`src/rtl/wallace_pp_reduce_pipe_pkg.sv`:
```
// wallace_pkg: shared widths, pipeline latency and partial-product weighting.
// PIPE_LAT follows WALLACE_CPA_REG_EN.
package wallace_pkg;
    localparam int PP_W = 17;
    localparam int PP_NUM = 8;
    localparam int OUT_W = 32;
`ifdef WALLACE_CPA_REG_EN
    localparam int PIPE_LAT = 3;
`else
    localparam int PIPE_LAT = 2;
`endif
    typedef logic [OUT_W-1:0] operand_t;
    function automatic operand_t weight(input logic [PP_W-1:0] pp, input int k);
        return operand_t'({{(OUT_W-PP_W){pp[PP_W-1]}}, pp}) << (2 * k);
    endfunction
endpackage

```
`src/rtl/wallace_pp_reduce_pipe_if.sv`:
```
// wallace_pp_reduce_pipe_if: valid/ready bus carrying eight Booth partial products in and the product out.
interface wallace_pp_reduce_pipe_if;
    import wallace_pkg::*;
    logic in_valid;
    logic in_ready;
    logic [PP_W-1:0] PP1, PP2, PP3, PP4, PP5, PP6, PP7, PP8;
    logic out_valid;
    logic out_ready;
    operand_t PRODUCT;
    modport master (
        output in_valid, PP1, PP2, PP3, PP4, PP5, PP6, PP7, PP8, out_ready,
        input in_ready, out_valid, PRODUCT
    );
    modport slave (
        input in_valid, PP1, PP2, PP3, PP4, PP5, PP6, PP7, PP8, out_ready,
        output in_ready, out_valid, PRODUCT
    );
endinterface

```
`src/rtl/wallace_pp_reduce_pipe_csa.sv`:
```
// csa_3_2: 32-bit bitwise 3:2 compressor; carry is pre-shifted left by one and truncated.
module csa_3_2
    import wallace_pkg::*;
(
    input  operand_t a,
    input  operand_t b,
    input  operand_t c,
    output operand_t sum,
    output operand_t carry
);
    assign sum = a ^ b ^ c;
    assign carry = ((a & b) | (a & c) | (b & c)) << 1;
endmodule

```
`src/rtl/wallace_pp_reduce_pipe.sv`:
```
// wallace_pp_reduce_pipe: pipelined Wallace reduction of eight radix-4 Booth partial products to a 32-bit product.
// Define WALLACE_CPA_REG_EN to give the final carry-propagate add its own stage.
module wallace_pp_reduce_pipe
    import wallace_pkg::*;
(
    input logic sys_clk,
    input logic sys_rst_n,
    wallace_pp_reduce_pipe_if.slave bus
);
    logic adv;
    operand_t op [PP_NUM];
    operand_t l1a_s, l1a_c, l1b_s, l1b_c, l2a_s, l2a_c, l2b_s, l2b_c;
    operand_t l3_s, l3_c, fin_s, fin_c;
    operand_t s1 [4];
    logic v1;

    // Single global enable: every stage shifts together, bubbles included.
    assign adv = bus.out_ready | ~bus.out_valid;
    assign bus.in_ready = adv;

    assign op[0] = weight(bus.PP1, 0);
    assign op[1] = weight(bus.PP2, 1);
    assign op[2] = weight(bus.PP3, 2);
    assign op[3] = weight(bus.PP4, 3);
    assign op[4] = weight(bus.PP5, 4);
    assign op[5] = weight(bus.PP6, 5);
    assign op[6] = weight(bus.PP7, 6);
    assign op[7] = weight(bus.PP8, 7);

    csa_3_2 u_l1a (.a(op[0]), .b(op[1]), .c(op[2]), .sum(l1a_s), .carry(l1a_c));
    csa_3_2 u_l1b (.a(op[3]), .b(op[4]), .c(op[5]), .sum(l1b_s), .carry(l1b_c));
    csa_3_2 u_l2a (.a(l1a_s), .b(l1a_c), .c(l1b_s), .sum(l2a_s), .carry(l2a_c));
    csa_3_2 u_l2b (.a(l1b_c), .b(op[6]), .c(op[7]), .sum(l2b_s), .carry(l2b_c));

    always_ff @(posedge sys_clk or negedge sys_rst_n) begin
        if (!sys_rst_n) begin
            v1 <= 1'b0;
            s1 <= '{default: '0};
        end else if (adv) begin
            v1 <= bus.in_valid;
            if (bus.in_valid) s1 <= '{l2a_s, l2a_c, l2b_s, l2b_c};
        end
    end

    csa_3_2 u_l3 (.a(s1[0]), .b(s1[1]), .c(s1[2]), .sum(l3_s), .carry(l3_c));
    csa_3_2 u_l4 (.a(l3_s), .b(l3_c), .c(s1[3]), .sum(fin_s), .carry(fin_c));

`ifdef WALLACE_CPA_REG_EN
    operand_t s2_s, s2_c;
    logic v2;

    always_ff @(posedge sys_clk or negedge sys_rst_n) begin
        if (!sys_rst_n) begin
            v2 <= 1'b0;
            s2_s <= '0;
            s2_c <= '0;
            bus.out_valid <= 1'b0;
            bus.PRODUCT <= '0;
        end else if (adv) begin
            v2 <= v1;
            if (v1) begin
                s2_s <= fin_s;
                s2_c <= fin_c;
            end
            bus.out_valid <= v2;
            if (v2) bus.PRODUCT <= s2_s + s2_c;
        end
    end
`else
    always_ff @(posedge sys_clk or negedge sys_rst_n) begin
        if (!sys_rst_n) begin
            bus.out_valid <= 1'b0;
            bus.PRODUCT <= '0;
        end else if (adv) begin
            bus.out_valid <= v1;
            if (v1) bus.PRODUCT <= fin_s + fin_c;
        end
    end
`endif
endmodule

```
`src/flat_wrapper.sv`:
```
// flat-port wrapper written by rule: the top's interface ports become plain ports
module wallace_pp_reduce_pipe_flat import wallace_pkg::*;
  (sys_clk, sys_rst_n, bus_in_valid, bus_PP1, bus_PP2, bus_PP3, bus_PP4, bus_PP5, bus_PP6, bus_PP7, bus_PP8, bus_out_ready, bus_in_ready, bus_out_valid, bus_PRODUCT);
  wallace_pp_reduce_pipe_if bus_i ();
  input logic sys_clk;
  input logic sys_rst_n;
  input wire logic [$bits(bus_i.in_valid)-1:0] bus_in_valid;
  input wire logic [$bits(bus_i.PP1)-1:0] bus_PP1;
  input wire logic [$bits(bus_i.PP2)-1:0] bus_PP2;
  input wire logic [$bits(bus_i.PP3)-1:0] bus_PP3;
  input wire logic [$bits(bus_i.PP4)-1:0] bus_PP4;
  input wire logic [$bits(bus_i.PP5)-1:0] bus_PP5;
  input wire logic [$bits(bus_i.PP6)-1:0] bus_PP6;
  input wire logic [$bits(bus_i.PP7)-1:0] bus_PP7;
  input wire logic [$bits(bus_i.PP8)-1:0] bus_PP8;
  input wire logic [$bits(bus_i.out_ready)-1:0] bus_out_ready;
  output wire logic [$bits(bus_i.in_ready)-1:0] bus_in_ready;
  output wire logic [$bits(bus_i.out_valid)-1:0] bus_out_valid;
  output wire logic [$bits(bus_i.PRODUCT)-1:0] bus_PRODUCT;
  assign bus_i.in_valid = bus_in_valid;
  assign bus_i.PP1 = bus_PP1;
  assign bus_i.PP2 = bus_PP2;
  assign bus_i.PP3 = bus_PP3;
  assign bus_i.PP4 = bus_PP4;
  assign bus_i.PP5 = bus_PP5;
  assign bus_i.PP6 = bus_PP6;
  assign bus_i.PP7 = bus_PP7;
  assign bus_i.PP8 = bus_PP8;
  assign bus_i.out_ready = bus_out_ready;
  assign bus_in_ready = bus_i.in_ready;
  assign bus_out_valid = bus_i.out_valid;
  assign bus_PRODUCT = bus_i.PRODUCT;
  wallace_pp_reduce_pipe u_core (.sys_clk(sys_clk), .sys_rst_n(sys_rst_n), .bus(bus_i));
endmodule
```
`config.mk`:
```
export PLATFORM = asap7
export DESIGN_NAME = wallace_pp_reduce_pipe_flat
export DESIGN_NICKNAME = d
export VERILOG_FILES = /design/src/rtl/wallace_pp_reduce_pipe_pkg.sv /design/src/rtl/wallace_pp_reduce_pipe_if.sv /design/src/rtl/wallace_pp_reduce_pipe_csa.sv /design/src/rtl/wallace_pp_reduce_pipe.sv /design/src/flat_wrapper.sv
export SDC_FILE = /design/constraint.sdc
export NUM_CORES = 1
export LEC_CHECK = 0
export ABC_AREA = 1
export ABC_CLOCK_PERIOD_IN_PS = 515
export BUFFER_PORTS_ARGS = -buffer_cell BUFx2_ASAP7_75t_R
export CAP_MARGIN = 25
export CORE_UTILIZATION = 47
export CORNER = TC
export CTS_CLUSTER_DIAMETER = 30
export CTS_CLUSTER_SIZE = 16
export DETAILED_ROUTE_END_ITERATION = 12
export PLACE_DENSITY = 0.74
export SLEW_MARGIN = 15
export SYNTH_ARGS = -nofsm -noshare
export SYNTH_HDL_FRONTEND = slang
export SYNTH_SLANG_ARGS = --single-unit
```
`constraint.sdc`:
```
# times in ps, capacitances in fF
create_clock -name sys_clk -period 515 [get_ports sys_clk]
set_clock_uncertainty 20 [all_clocks]
set_input_delay 103 -clock sys_clk [delete_from_list [all_inputs] [get_ports sys_clk]]
set_output_delay 103 -clock sys_clk [all_outputs]
set_load 1 [all_outputs]
```
==> results of run 1 <==
-- flip-flops by register name, summed over array words and instances (netlist names) --
signal	flops
u_core.bus.PRODUCT	32
u_core.bus.out_valid	1
u_core.s1	92
u_core.v1	1
-- path summary, 6_finish.rpt --
path                                                   start                                 end  slack [ps]
min in group asynchronous                          sys_rst_n           u_core.s1[27]$_DFFE_PN0P_          26
min reg2reg                u_core.bus.PRODUCT[6]$_DFFE_PN0P_   u_core.bus.PRODUCT[6]$_DFFE_PN0P_          37
max in group asynchronous                          sys_rst_n           u_core.s1[43]$_DFFE_PN0P_         331
max reg2reg                        u_core.s1[69]$_DFFE_PN0P_  u_core.bus.PRODUCT[20]$_DFFE_PN0P_          23
min                                               bus_PP1[0]           u_core.s1[96]$_DFFE_PN0P_          20
max                                u_core.s1[69]$_DFFE_PN0P_  u_core.bus.PRODUCT[20]$_DFFE_PN0P_          23
-- synthesized netlist by cell type (all sizes together) (13+ instances only) --
library cell / instances
AOI21: 26
FA: 108
BUF: 28
XNOR2: 16
OA21: 13
NAND2: 35
AND2: 38
NOR2: 106
OR3: 38
XOR2: 46
OAI22: 14
INV: 210
DFFASRHQN: 126
OAI21: 59
AO21: 86
-- cell type report --
class                      count  area, µm²  area share, %
multi-input combinational    605       74.9           46.7
sequential                   126       47.8           29.8
timing repair buffer         189       14.3           8.90
inverter                     210       9.23           5.76
tie                          126       5.51           3.44
clock buffer                  24       4.34           2.71
tap                          124       3.62           2.26
clock inverter                 8      0.656          0.409
-- logic make-up (layout without fill, tap and decap cells) --
group                    after synthesis  after routing  share of synthesized area, %
XOR/XNOR                              62             62                          7.53
buffers and inverters                238            431                          8.40
AO/OA/AOI/OAI                        202            202                          16.0
flip-flops                           126            126                          35.7
AND/OR/NAND/NOR                      228            228                          15.5
adder cells (fa/ha/maj)              113            113                          16.9
other                                  1            126                        0.0326
-- where the power goes --
part	total (µW)	internal [µW]	leakage, µW	switching, µW
registers	453	379	0.0217	74.7
logic	1720	800	0.0662	921
clock network	299	177	0.00707	122
-- metrics by stage --
step / std cells / setup slack (ps) / utilization [%]
after floorplan: 1095 / 4.74 / -
after global placement: 1379 / 22.7 / 55.0
after detailed placement: 1379 / 16.2 / 55.0
after CTS: 1411 / 11.0 / 56.8
after global routing: 1412 / 4.44 / 56.8
final: 1412 / 22.8 / 56.8
-- metal layers --
layer,GRT usage (%),routed length (µm)
M5,3.28,123
M6,0,0
M3,18.3,1270
M7,0,0
M2,19.9,912
M4,2.27,198
-- repair_timing --
action                     4_1_cts  5_1_grt
gates resized for setup          0        0
setup buffers                    0        1
setup endpoints to repair        0        1
-- worst max-delay path: stages (launching register included) --
cell and delay (ps):
DFFASRHQNx1 70, XOR2x2 36, AND3x1 24, AND2x2 28, FAx1 23, INVx1 18
FAx1 35, INVx1 27, FAx1 41, NOR2x1 29, AO21x1 35, AO21x2 34
XOR2x2 34, AO21x1 17
-- cells in the final DEF, fill, tap and decap left out, drive strengths merged, types with 2 or more instances in the layout --
cell type and instances:
AND2 38, AND3 7, AO21 86, AO22 3, AOI21 26, BUF 213
DFFASRHQN 126, FA 108, INV 218, MAJ 5, NAND2 35, NOR2 106
NOR3 2, OA21 13, OAI21 59, OAI22 14, OR3 38, TIEHI 126
XNOR2 16, XOR2 46
==> flow_summary_export.csv, run 1 <==
group,metric,value,unit
power_and_ir_drop,power_leakage,0.0950,µW
flow_run,drv_cap,0,
clock_tree,clkSlewWorstSetupHoldPaths,15,ps
cells_and_area,design_area,160,µm²
placed_design,dpl.hpwl,2080,µm
timing,tns,0,ps
power_and_ir_drop,ir_drop,6.61,mV
worst_setup_path,required,558,ps
clock_tree,cts_tree,"built",
placed_design,place.gp.congestion,0.571,
worst_setup_path,worstSetupPathType,"flop to flop",
timing,slew_headroom,11.7,%
logic_synthesis,synth-seq-cells,126,
placed_design,place_area,155,µm²
logic_synthesis,ys.flop_type,"DFFASRHQNx1",
drt,drt_pass1_iterations,3,
grt,grt_pass1_wl,4160,µm
floorplan,die-area,357,µm²
logic_synthesis,synth_area,134,µm²
floorplan,core-area,282,µm²
clock_tree,hold_buffers,0,
cells_and_area,nFillCells,1509,
grt,grt_pass1_vias,8731,
grt,grt-ovfl-total,0,
power_and_ir_drop,p_total,2470,µW
logic_synthesis,ys_seq_area_share,35.7,%
worst_setup_path,cp.arrival,535,ps
drt,drt-vias-per-instance,6.25,
logic_synthesis,synthArstFlopShare,100,%
logic_synthesis,ys_types,30,
cells_and_area,num_antenna_cells,0,
worst_setup_path,end_kind,"flop",
grt,grt_max_degree,84,
clock_tree,ctsHtreeMaxLevel,4,
clock_tree,cts.sinks,126,
drt,first_iter_violations,266,
timing,tightest_slew,282,ps
timing,max_freq,2030,MHz
timing,fin_crit_sh,95.6,%
cells_and_area,num-nets-final,1523,
hold_path,hp-class,"primary input to flop",
placed_design,io_buffers,173,
clock_tree,cts_buffers,17,
clock_tree,clk_latency,85,ps
clock_tree,clock_path_buffers,2,
timing,rsz0062_at_grt,"no",
drt,drc,0,
drt,totalWireLength,2510,µm
timing,hold_viol_final,0,
timing,setup_viol,0,
outcome,run_status,"finished, final reports clean",
drt,ant_nets,0,
floorplan,start_util,47.5,%
grt,grt.total_usage,8.92,%
drt,wl_per_cell,1.78,µm
logic_synthesis,ys_warn_count,1,
worst_setup_path,start_kind,"flop",
floorplan,rows,62,
timing,period_needed,492,ps
floorplan,fp.dieH,18.9,µm
cells_and_area,drive_gt1_share,26.6,%
clock_tree,root_buffer,"BUFx4",
worst_setup_path,r2r_cells,13,
logic_synthesis,synthCells,970,
floorplan,pin_count,174,
timing,hold_slack,20.4,ps
logic_synthesis,avgSynthCellArea,0.138,µm²
timing,drv_slew,0,
logic_synthesis,yosys.area.top_type,"DFFASRHQNx1",
drt,vias,8823,
power_and_ir_drop,power_density,15400,nW/µm²
logic_synthesis,synth_top_area_share,35.7,%
cells_and_area,area.growth.synth_to_final,19.7,%
floorplan,dieWidth,18.9,µm
hold_path,hold-path-cell-count,2,
logic_synthesis,synth_area_leaders,"DFFASRHQNx1 36%, FAx1 16%, INVx1 6.8%",
worst_setup_path,path_max_fanout,3,
Note: power is estimated with default switching activity, not from simulation.
==> run 2, diff against run 1 <==
--- a/config.mk
+++ b/config.mk
@@ -11,6 +11,7 @@
 export CAP_MARGIN = 25
 export CORE_UTILIZATION = 47
 export CORNER = TC
+export CTS_BUF_LIST = BUFx8_ASAP7_75t_R
 export CTS_CLUSTER_DIAMETER = 30
 export CTS_CLUSTER_SIZE = 16
 export DETAILED_ROUTE_END_ITERATION = 12
==> flow_summary_export.csv, run 2 (same netlist as run 1, synthesis figures left out) <==
group,metric,value,unit
placed_design,place_area,155,µm²
floorplan,die-area,357,µm²
worst_setup_path,r2r_cells,13,
drt,wl_per_cell,1.78,µm
power_and_ir_drop,ir_drop,6.59,mV
grt,grt_pass1_vias,8749,
worst_setup_path,r2r_setup_slack,25,ps
cells_and_area,num_antenna_cells,0,
clock_tree,cts_buffers,17,
grt,grt.total_usage,8.95,%
cells_and_area,nFillCells,1527,
clock_tree,clock_path_buffers,2,
drt,drt-vias-per-instance,6.21,
grt,grt-ovfl-total,0,
cells_and_area,largest_reg_flops,92,
cells_and_area,multi_input_area,74.9,µm²
worst_setup_path,start_kind,"flop",
floorplan,fp.dieH,18.9,µm
cells_and_area,num-nets-final,1523,
cells_and_area,design_area,160,µm²
grt,grt_max_degree,84,
worst_setup_path,cp.arrival,514,ps
hold_path,hp-class,"flop to flop",
cells_and_area,largestRegisters,"u_core.s1 x92, u_core.bus.PRODUCT x32",
timing,tns,0,ps
floorplan,core-area,282,µm²
placed_design,io_buffers,173,
placed_design,dpl.hpwl,2080,µm
drt,first_iter_violations,265,
drt,ant_nets,0,
cells_and_area,layoutNonFillerInstCount,1412,
cells_and_area,seqCellArea,47.8,µm²
clock_tree,ctsHtreeMaxLevel,4,
timing,setup_viol,0,
floorplan,pin_count,174,
timing,slew_headroom,18.7,%
floorplan,start_util,47.5,%
outcome,run_status,"finished, final reports clean",
power_and_ir_drop,power_leakage,0.0934,µW
worst_setup_path,worstSetupPathType,"flop to flop",
timing,rsz0062_at_grt,"no",
clock_tree,root_buffer,"BUFx8",
cells_and_area,top_register,"u_core.s1",
power_and_ir_drop,p_total,2420,µW
cells_and_area,drive_gt1_share,26.3,%
clock_tree,clkSlewWorstSetupHoldPaths,16,ps
timing,hold_viol_final,0,
clock_tree,clk_latency,64,ps
timing,tightest_slew,260,ps
timing,period_needed,490,ps
drt,vias,8774,
flow_run,drv_cap,0,
timing,fin_crit_sh,95.2,%
worst_setup_path,path_max_fanout,3,
clock_tree,cts_tree,"built",
placed_design,place.gp.congestion,0.571,
timing,max_freq,2040,MHz
clock_tree,cts.sinks,126,
worst_setup_path,rr_startpoint,"u_core.s1[70]$_DFFE_PN0P_",
worst_setup_path,r2r-end,"u_core.bus.PRODUCT[20]$_DFFE_PN0P_",
cells_and_area,final_common_cell,"INVx1",
floorplan,dieWidth,18.9,µm
worst_setup_path,cp-endpoint,"u_core.bus.PRODUCT[20]$_DFFE_PN0P_",
grt,grt_pass1_wl,4150,µm
drt,drc,0,
worst_setup_path,critPathLaunch,"u_core.s1[70]$_DFFE_PN0P_",
floorplan,rows,62,
worst_setup_path,required,538,ps
cells_and_area,area.growth.synth_to_final,19.1,%
drt,totalWireLength,2510,µm
drt,drt_pass1_iterations,3,
clock_tree,cts_resized,0,
timing,drv_slew,0,
worst_setup_path,end_kind,"flop",
power_and_ir_drop,power_density,15200,nW/µm²
placed_design,dp_cells,1379,
cells_and_area,layout_common_cells,"210 x INVx1, 172 x BUFx2, 126 x DFFASRHQNx1, 126 x TIEHIx1, 108 x FAx1",
==> run 2: cell types whose count changed in the layout (fill, tap and decap cells not counted) <==
cell    change
BUFx2       -3
INVx2       +2
BUFx8      +17
BUFx4       -1
BUFx10     -18
INVx1       +3
==> run 2: timing repair <==
| item | CTS | global route |
|---|---|---|
| hold buffers | 0 | 0 |
| setup endpoints to repair | 0 | 1 |
| setup buffers | 0 | 1 |
==> run 2: cell type report <==
class / count / share of cell area [%]
tie cells: 126 / 3.45
repair buffers: 189 / 8.95
clock inverters: 13 / 0.567
clock buffers: 19 / 2.08
flip-flops and latches: 126 / 29.9
well taps: 124 / 2.27
multi-input cells: 605 / 47.0
inverters: 210 / 5.79
==> run 2: report_power, final <==
part	switching, µW	internal, µW
Combinational	918	800
Sequential	74.7	378
Clock	117	133
Total	1110	1310
==> run 2: metrics by stage <==
stage	util, %	hold WS [ps]	worst slack [ps]
after floorplan	-	34.8	4.74
after global placement	55.0	37.4	22.7
after global routing	56.6	37.6	5.74
final	56.6	37.0	24.7
after CTS	56.5	36.8	12.4
after detailed placement	55.0	37.1	16.2
==> run 2: worst max-delay path, cell delays in order, from the launching register on <==
cell and delay [ps]:
DFFASRHQNx1 65, XOR2x2 40, XOR2x2 29, AND2x2 25, FAx1 23, INVx1 18
FAx1 35, INVx1 27, FAx1 41, NOR2x1 29, AO21x1 35, AO21x2 34
XOR2x2 34, AO21x1 17
==> run 2: routing by layer <==
metal | vias to the layer above | routed length, µm | track usage (%) | share of wire, %
M1 | 3209 | - | - | -
M2 | 4980 | 919 | 19.9 | 37
M3 | 470 | 1260 | 18.2 | 50
M4 | 113 | 193 | 2.40 | 7.7
M5 | 2 | 128 | 3.51 | 5.1
M6 | 0 | 0 | 0 | 0
M7 | - | 0 | 0 | 0
==> run 2: worst min-delay path by stage <==
stage / to / start / slack (ps) / cells past startpoint
finish: u_core.bus.PRODUCT[6]$_DFFE_PN0P_ / u_core.bus.PRODUCT[6]$_DFFE_PN0P_ / 37 / 1
detailed placement: u_core.bus.PRODUCT[6]$_DFFE_PN0P_ / u_core.bus.PRODUCT[6]$_DFFE_PN0P_ / 37 / 1
floorplan: u_core.bus.PRODUCT[6]$_DFFE_PN0P_ / u_core.bus.PRODUCT[6]$_DFFE_PN0P_ / 35 / 1
global route: u_core.bus.PRODUCT[6]$_DFFE_PN0P_ / u_core.bus.PRODUCT[6]$_DFFE_PN0P_ / 38 / 1
global placement: u_core.bus.PRODUCT[6]$_DFFE_PN0P_ / u_core.bus.PRODUCT[6]$_DFFE_PN0P_ / 37 / 1
CTS: u_core.bus.PRODUCT[6]$_DFFE_PN0P_ / u_core.bus.PRODUCT[6]$_DFFE_PN0P_ / 37 / 1
==> run 3, diff against run 2 <==
--- a/config.mk
+++ b/config.mk
@@ -15,6 +15,7 @@
 export CTS_CLUSTER_DIAMETER = 30
 export CTS_CLUSTER_SIZE = 16
 export DETAILED_ROUTE_END_ITERATION = 12
+export MAX_ROUTING_LAYER = M5
 export PLACE_DENSITY = 0.74
 export SLEW_MARGIN = 15
 export SYNTH_ARGS = -nofsm -noshare
==> flow_summary_export.csv, run 3 (same netlist as run 1, synthesis figures left out) <==
group,metric,value,unit
outcome,run_status,"finished, final reports clean",
grt,grt.total_usage,11.6,%
clock_tree,cts_buffers,17,
power_and_ir_drop,p_switching,1120,µW
clock_tree,root_buffer,"BUFx8",
hold_path,holdCritStartpoint,"u_core.bus.PRODUCT[6]$_DFFE_PN0P_",
worst_setup_path,path_max_fanout,3,
grt,grt_pass1_vias,8736,
timing,drv_slew,0,
floorplan,fp.dieH,18.9,µm
placed_design,dpl.hpwl,2060,µm
drt,totalWireLength,2480,µm
flow_run,drv_cap,0,
power_and_ir_drop,clkPwrFrac,10.6,%
drt,wl_m2,909,µm
cells_and_area,top_register,"u_core.s1",
clock_tree,postCtsSetupRepairBufs,0,
worst_setup_path,path_buf_inv,2,
hold_path,hp-class,"flop to flop",
cells_and_area,final_common_cell,"INVx1",
worst_setup_path,r2r_setup_slack,16,ps
worst_setup_path,slowest_stage,"DFFASRHQNx1",
cells_and_area,area.growth.synth_to_final,19.2,%
placed_design,place.gp.congestion,0.630,
timing,period_needed,499,ps
worst_setup_path,start_kind,"flop",
timing,tns,0,ps
worst_setup_path,r2r_cells,13,
worst_setup_path,cp.arrival,523,ps
grt,grt_max_degree,84,
timing,fin_crit_sh,96.9,%
drt,drc,0,
power_and_ir_drop,power_density,15200,nW/µm²
worst_setup_path,required,539,ps
clock_tree,hold_buffers,0,
clock_tree,ctsHtreeMaxLevel,4,
floorplan,pin_count,174,
power_and_ir_drop,seqPwrFrac,18.6,%
power_and_ir_drop,switching_share,46.0,%
power_and_ir_drop,pwr-share-comb,70.7,%
floorplan,dieWidth,18.9,µm
cells_and_area,num-nets-final,1522,
drt,dr_wl_m4,201,µm
drt,wl_per_cell,1.76,µm
clock_tree,cts_resized,0,
drt,drt_pass1_iterations,4,
hold_path,worstHoldEndpoint,"u_core.bus.PRODUCT[6]$_DFFE_PN0P_",
worst_setup_path,path_delay_family,"adder cells",
power_and_ir_drop,ir_drop,6.63,mV
cells_and_area,layout_common_cells,"207 x INVx1, 172 x BUFx2, 126 x DFFASRHQNx1, 126 x TIEHIx1, 108 x FAx1",
clock_tree,clk_latency,64,ps
floorplan,core-area,282,µm²
hold_path,hold-path-cell-count,1,
timing,rsz0062_at_grt,"no",
worst_setup_path,crit_path_frequent_cell,"FAx1",
worst_setup_path,end_kind,"flop",
clock_tree,clkSlewWorstSetupHoldPaths,16,ps
drt,first_iter_violations,308,
grt,grt_pass1_wl,4140,µm
timing,slew_headroom,24.7,%
cells_and_area,drive_gt1_share,26.5,%
timing,tightest_slew,241,ps
worst_setup_path,r2r-end,"u_core.bus.PRODUCT[20]$_DFFE_PN0P_",
clock_tree,cts.sinks,126,
power_and_ir_drop,p_total,2430,µW
drt,vias,8722,
grt,grt-ovfl-total,0,
power_and_ir_drop,power_leakage,0.0936,µW
floorplan,start_util,47.5,%
worst_setup_path,rr_startpoint,"u_core.s1[69]$_DFFE_PN0P_",
worst_setup_path,max_stage_delay,71,ps
power_and_ir_drop,cell_internal_pwr,1310,µW
timing,hold_viol_final,0,
timing,setup_viol,0,
drt,dr_wl_m3,1260,µm
cells_and_area,largest_reg_flops,92,
floorplan,die-area,357,µm²
clock_tree,cts_tree,"built",
worst_setup_path,cp_cell_sequence,"XOR2x2, AND3x1, AND2x2, FAx1, INVx1, FAx1, INVx1, FAx1, NOR2x1, AO21x1, AO21x2, XOR2x2, AO21x1",
floorplan,rows,62,
drt,drt-vias-per-instance,6.18,
clock_tree,clock_path_buffers,2,
timing,max_freq,2000,MHz
cells_and_area,num_antenna_cells,0,
drt,ant_nets,0,
cells_and_area,largestRegisters,"u_core.s1 x92, u_core.bus.PRODUCT x32",
worst_setup_path,worstSetupPathType,"flop to flop",
placed_design,io_buffers,173,
run 3: cell count changes in the layout (fill, tap and decap cells not counted):
cell	delta
BUFx3	-1
INVx5	+2
INVx1	-3
INVx6	+1
run 3: power by group through the flow:
stage / Sequential [µW] / Combinational [µW] / Clock (µW)
floorplan: 453 / 1500 / 0
detailed placement: 460 / 1730 / 0
global placement: 458 / 1710 / 0
CTS: 454 / 1730 / 262
finish: 453 / 1720 / 259
global route: 459 / 1820 / 272
run 3: how the worst max path moves through the flow:
stage	start	end	slack, ps	cells after the start
6_report	u_core.s1[69]$_DFFE_PN0P_	u_core.bus.PRODUCT[20]$_DFFE_PN0P_	16	13
5_1_grt	u_core.s1[69]$_DFFE_PN0P_	u_core.bus.PRODUCT[20]$_DFFE_PN0P_	1	13
4_1_cts	u_core.s1[69]$_DFFE_PN0P_	u_core.bus.PRODUCT[20]$_DFFE_PN0P_	14	13
3_5_place_dp	u_core.s1[102]$_DFFE_PN0P_	u_core.bus.PRODUCT[20]$_DFFE_PN0P_	18	13
3_3_place_gp	u_core.s1[102]$_DFFE_PN0P_	u_core.bus.PRODUCT[20]$_DFFE_PN0P_	22	13
2_1_floorplan	u_core.s1[76]$_DFFE_PN0P_	u_core.bus.PRODUCT[30]$_DFFE_PN0P_	5	10
run 3: final cells by class:
class                   count  area [µm²]
repair buffers            188        14.2
fillers                  1497         122
clock buffers              19        3.32
multi-input cells         605        74.9
inverters                 210        9.23
well taps                 124        3.62
clock inverters            13        1.09
flip-flops and latches    126        47.8
tie cells                 126        5.51
run 3: per-stage QoR:
step	std cells	instance area, µm²	worst slack [ps]	utilization (%)	hold slack [ps]
after floorplan	1095	139	4.74	-	34.8
after global placement	1379	155	22.3	55.0	37.4
after detailed placement	1379	155	18.0	55.0	37.0
after CTS	1411	160	14.0	56.6	36.6
after global routing	1411	160	1.10	56.6	37.6
final	1411	160	15.9	56.6	37.1
run 3: layer usage:
layer,track usage [%],up-vias,share of wire (%)
M7,-,-,0
M6,-,0,0
M5,2.89,0,4.4
M4,2.08,110,8.1
M3,18.2,529,51
M2,20.4,4872,37
M1,-,3211,-
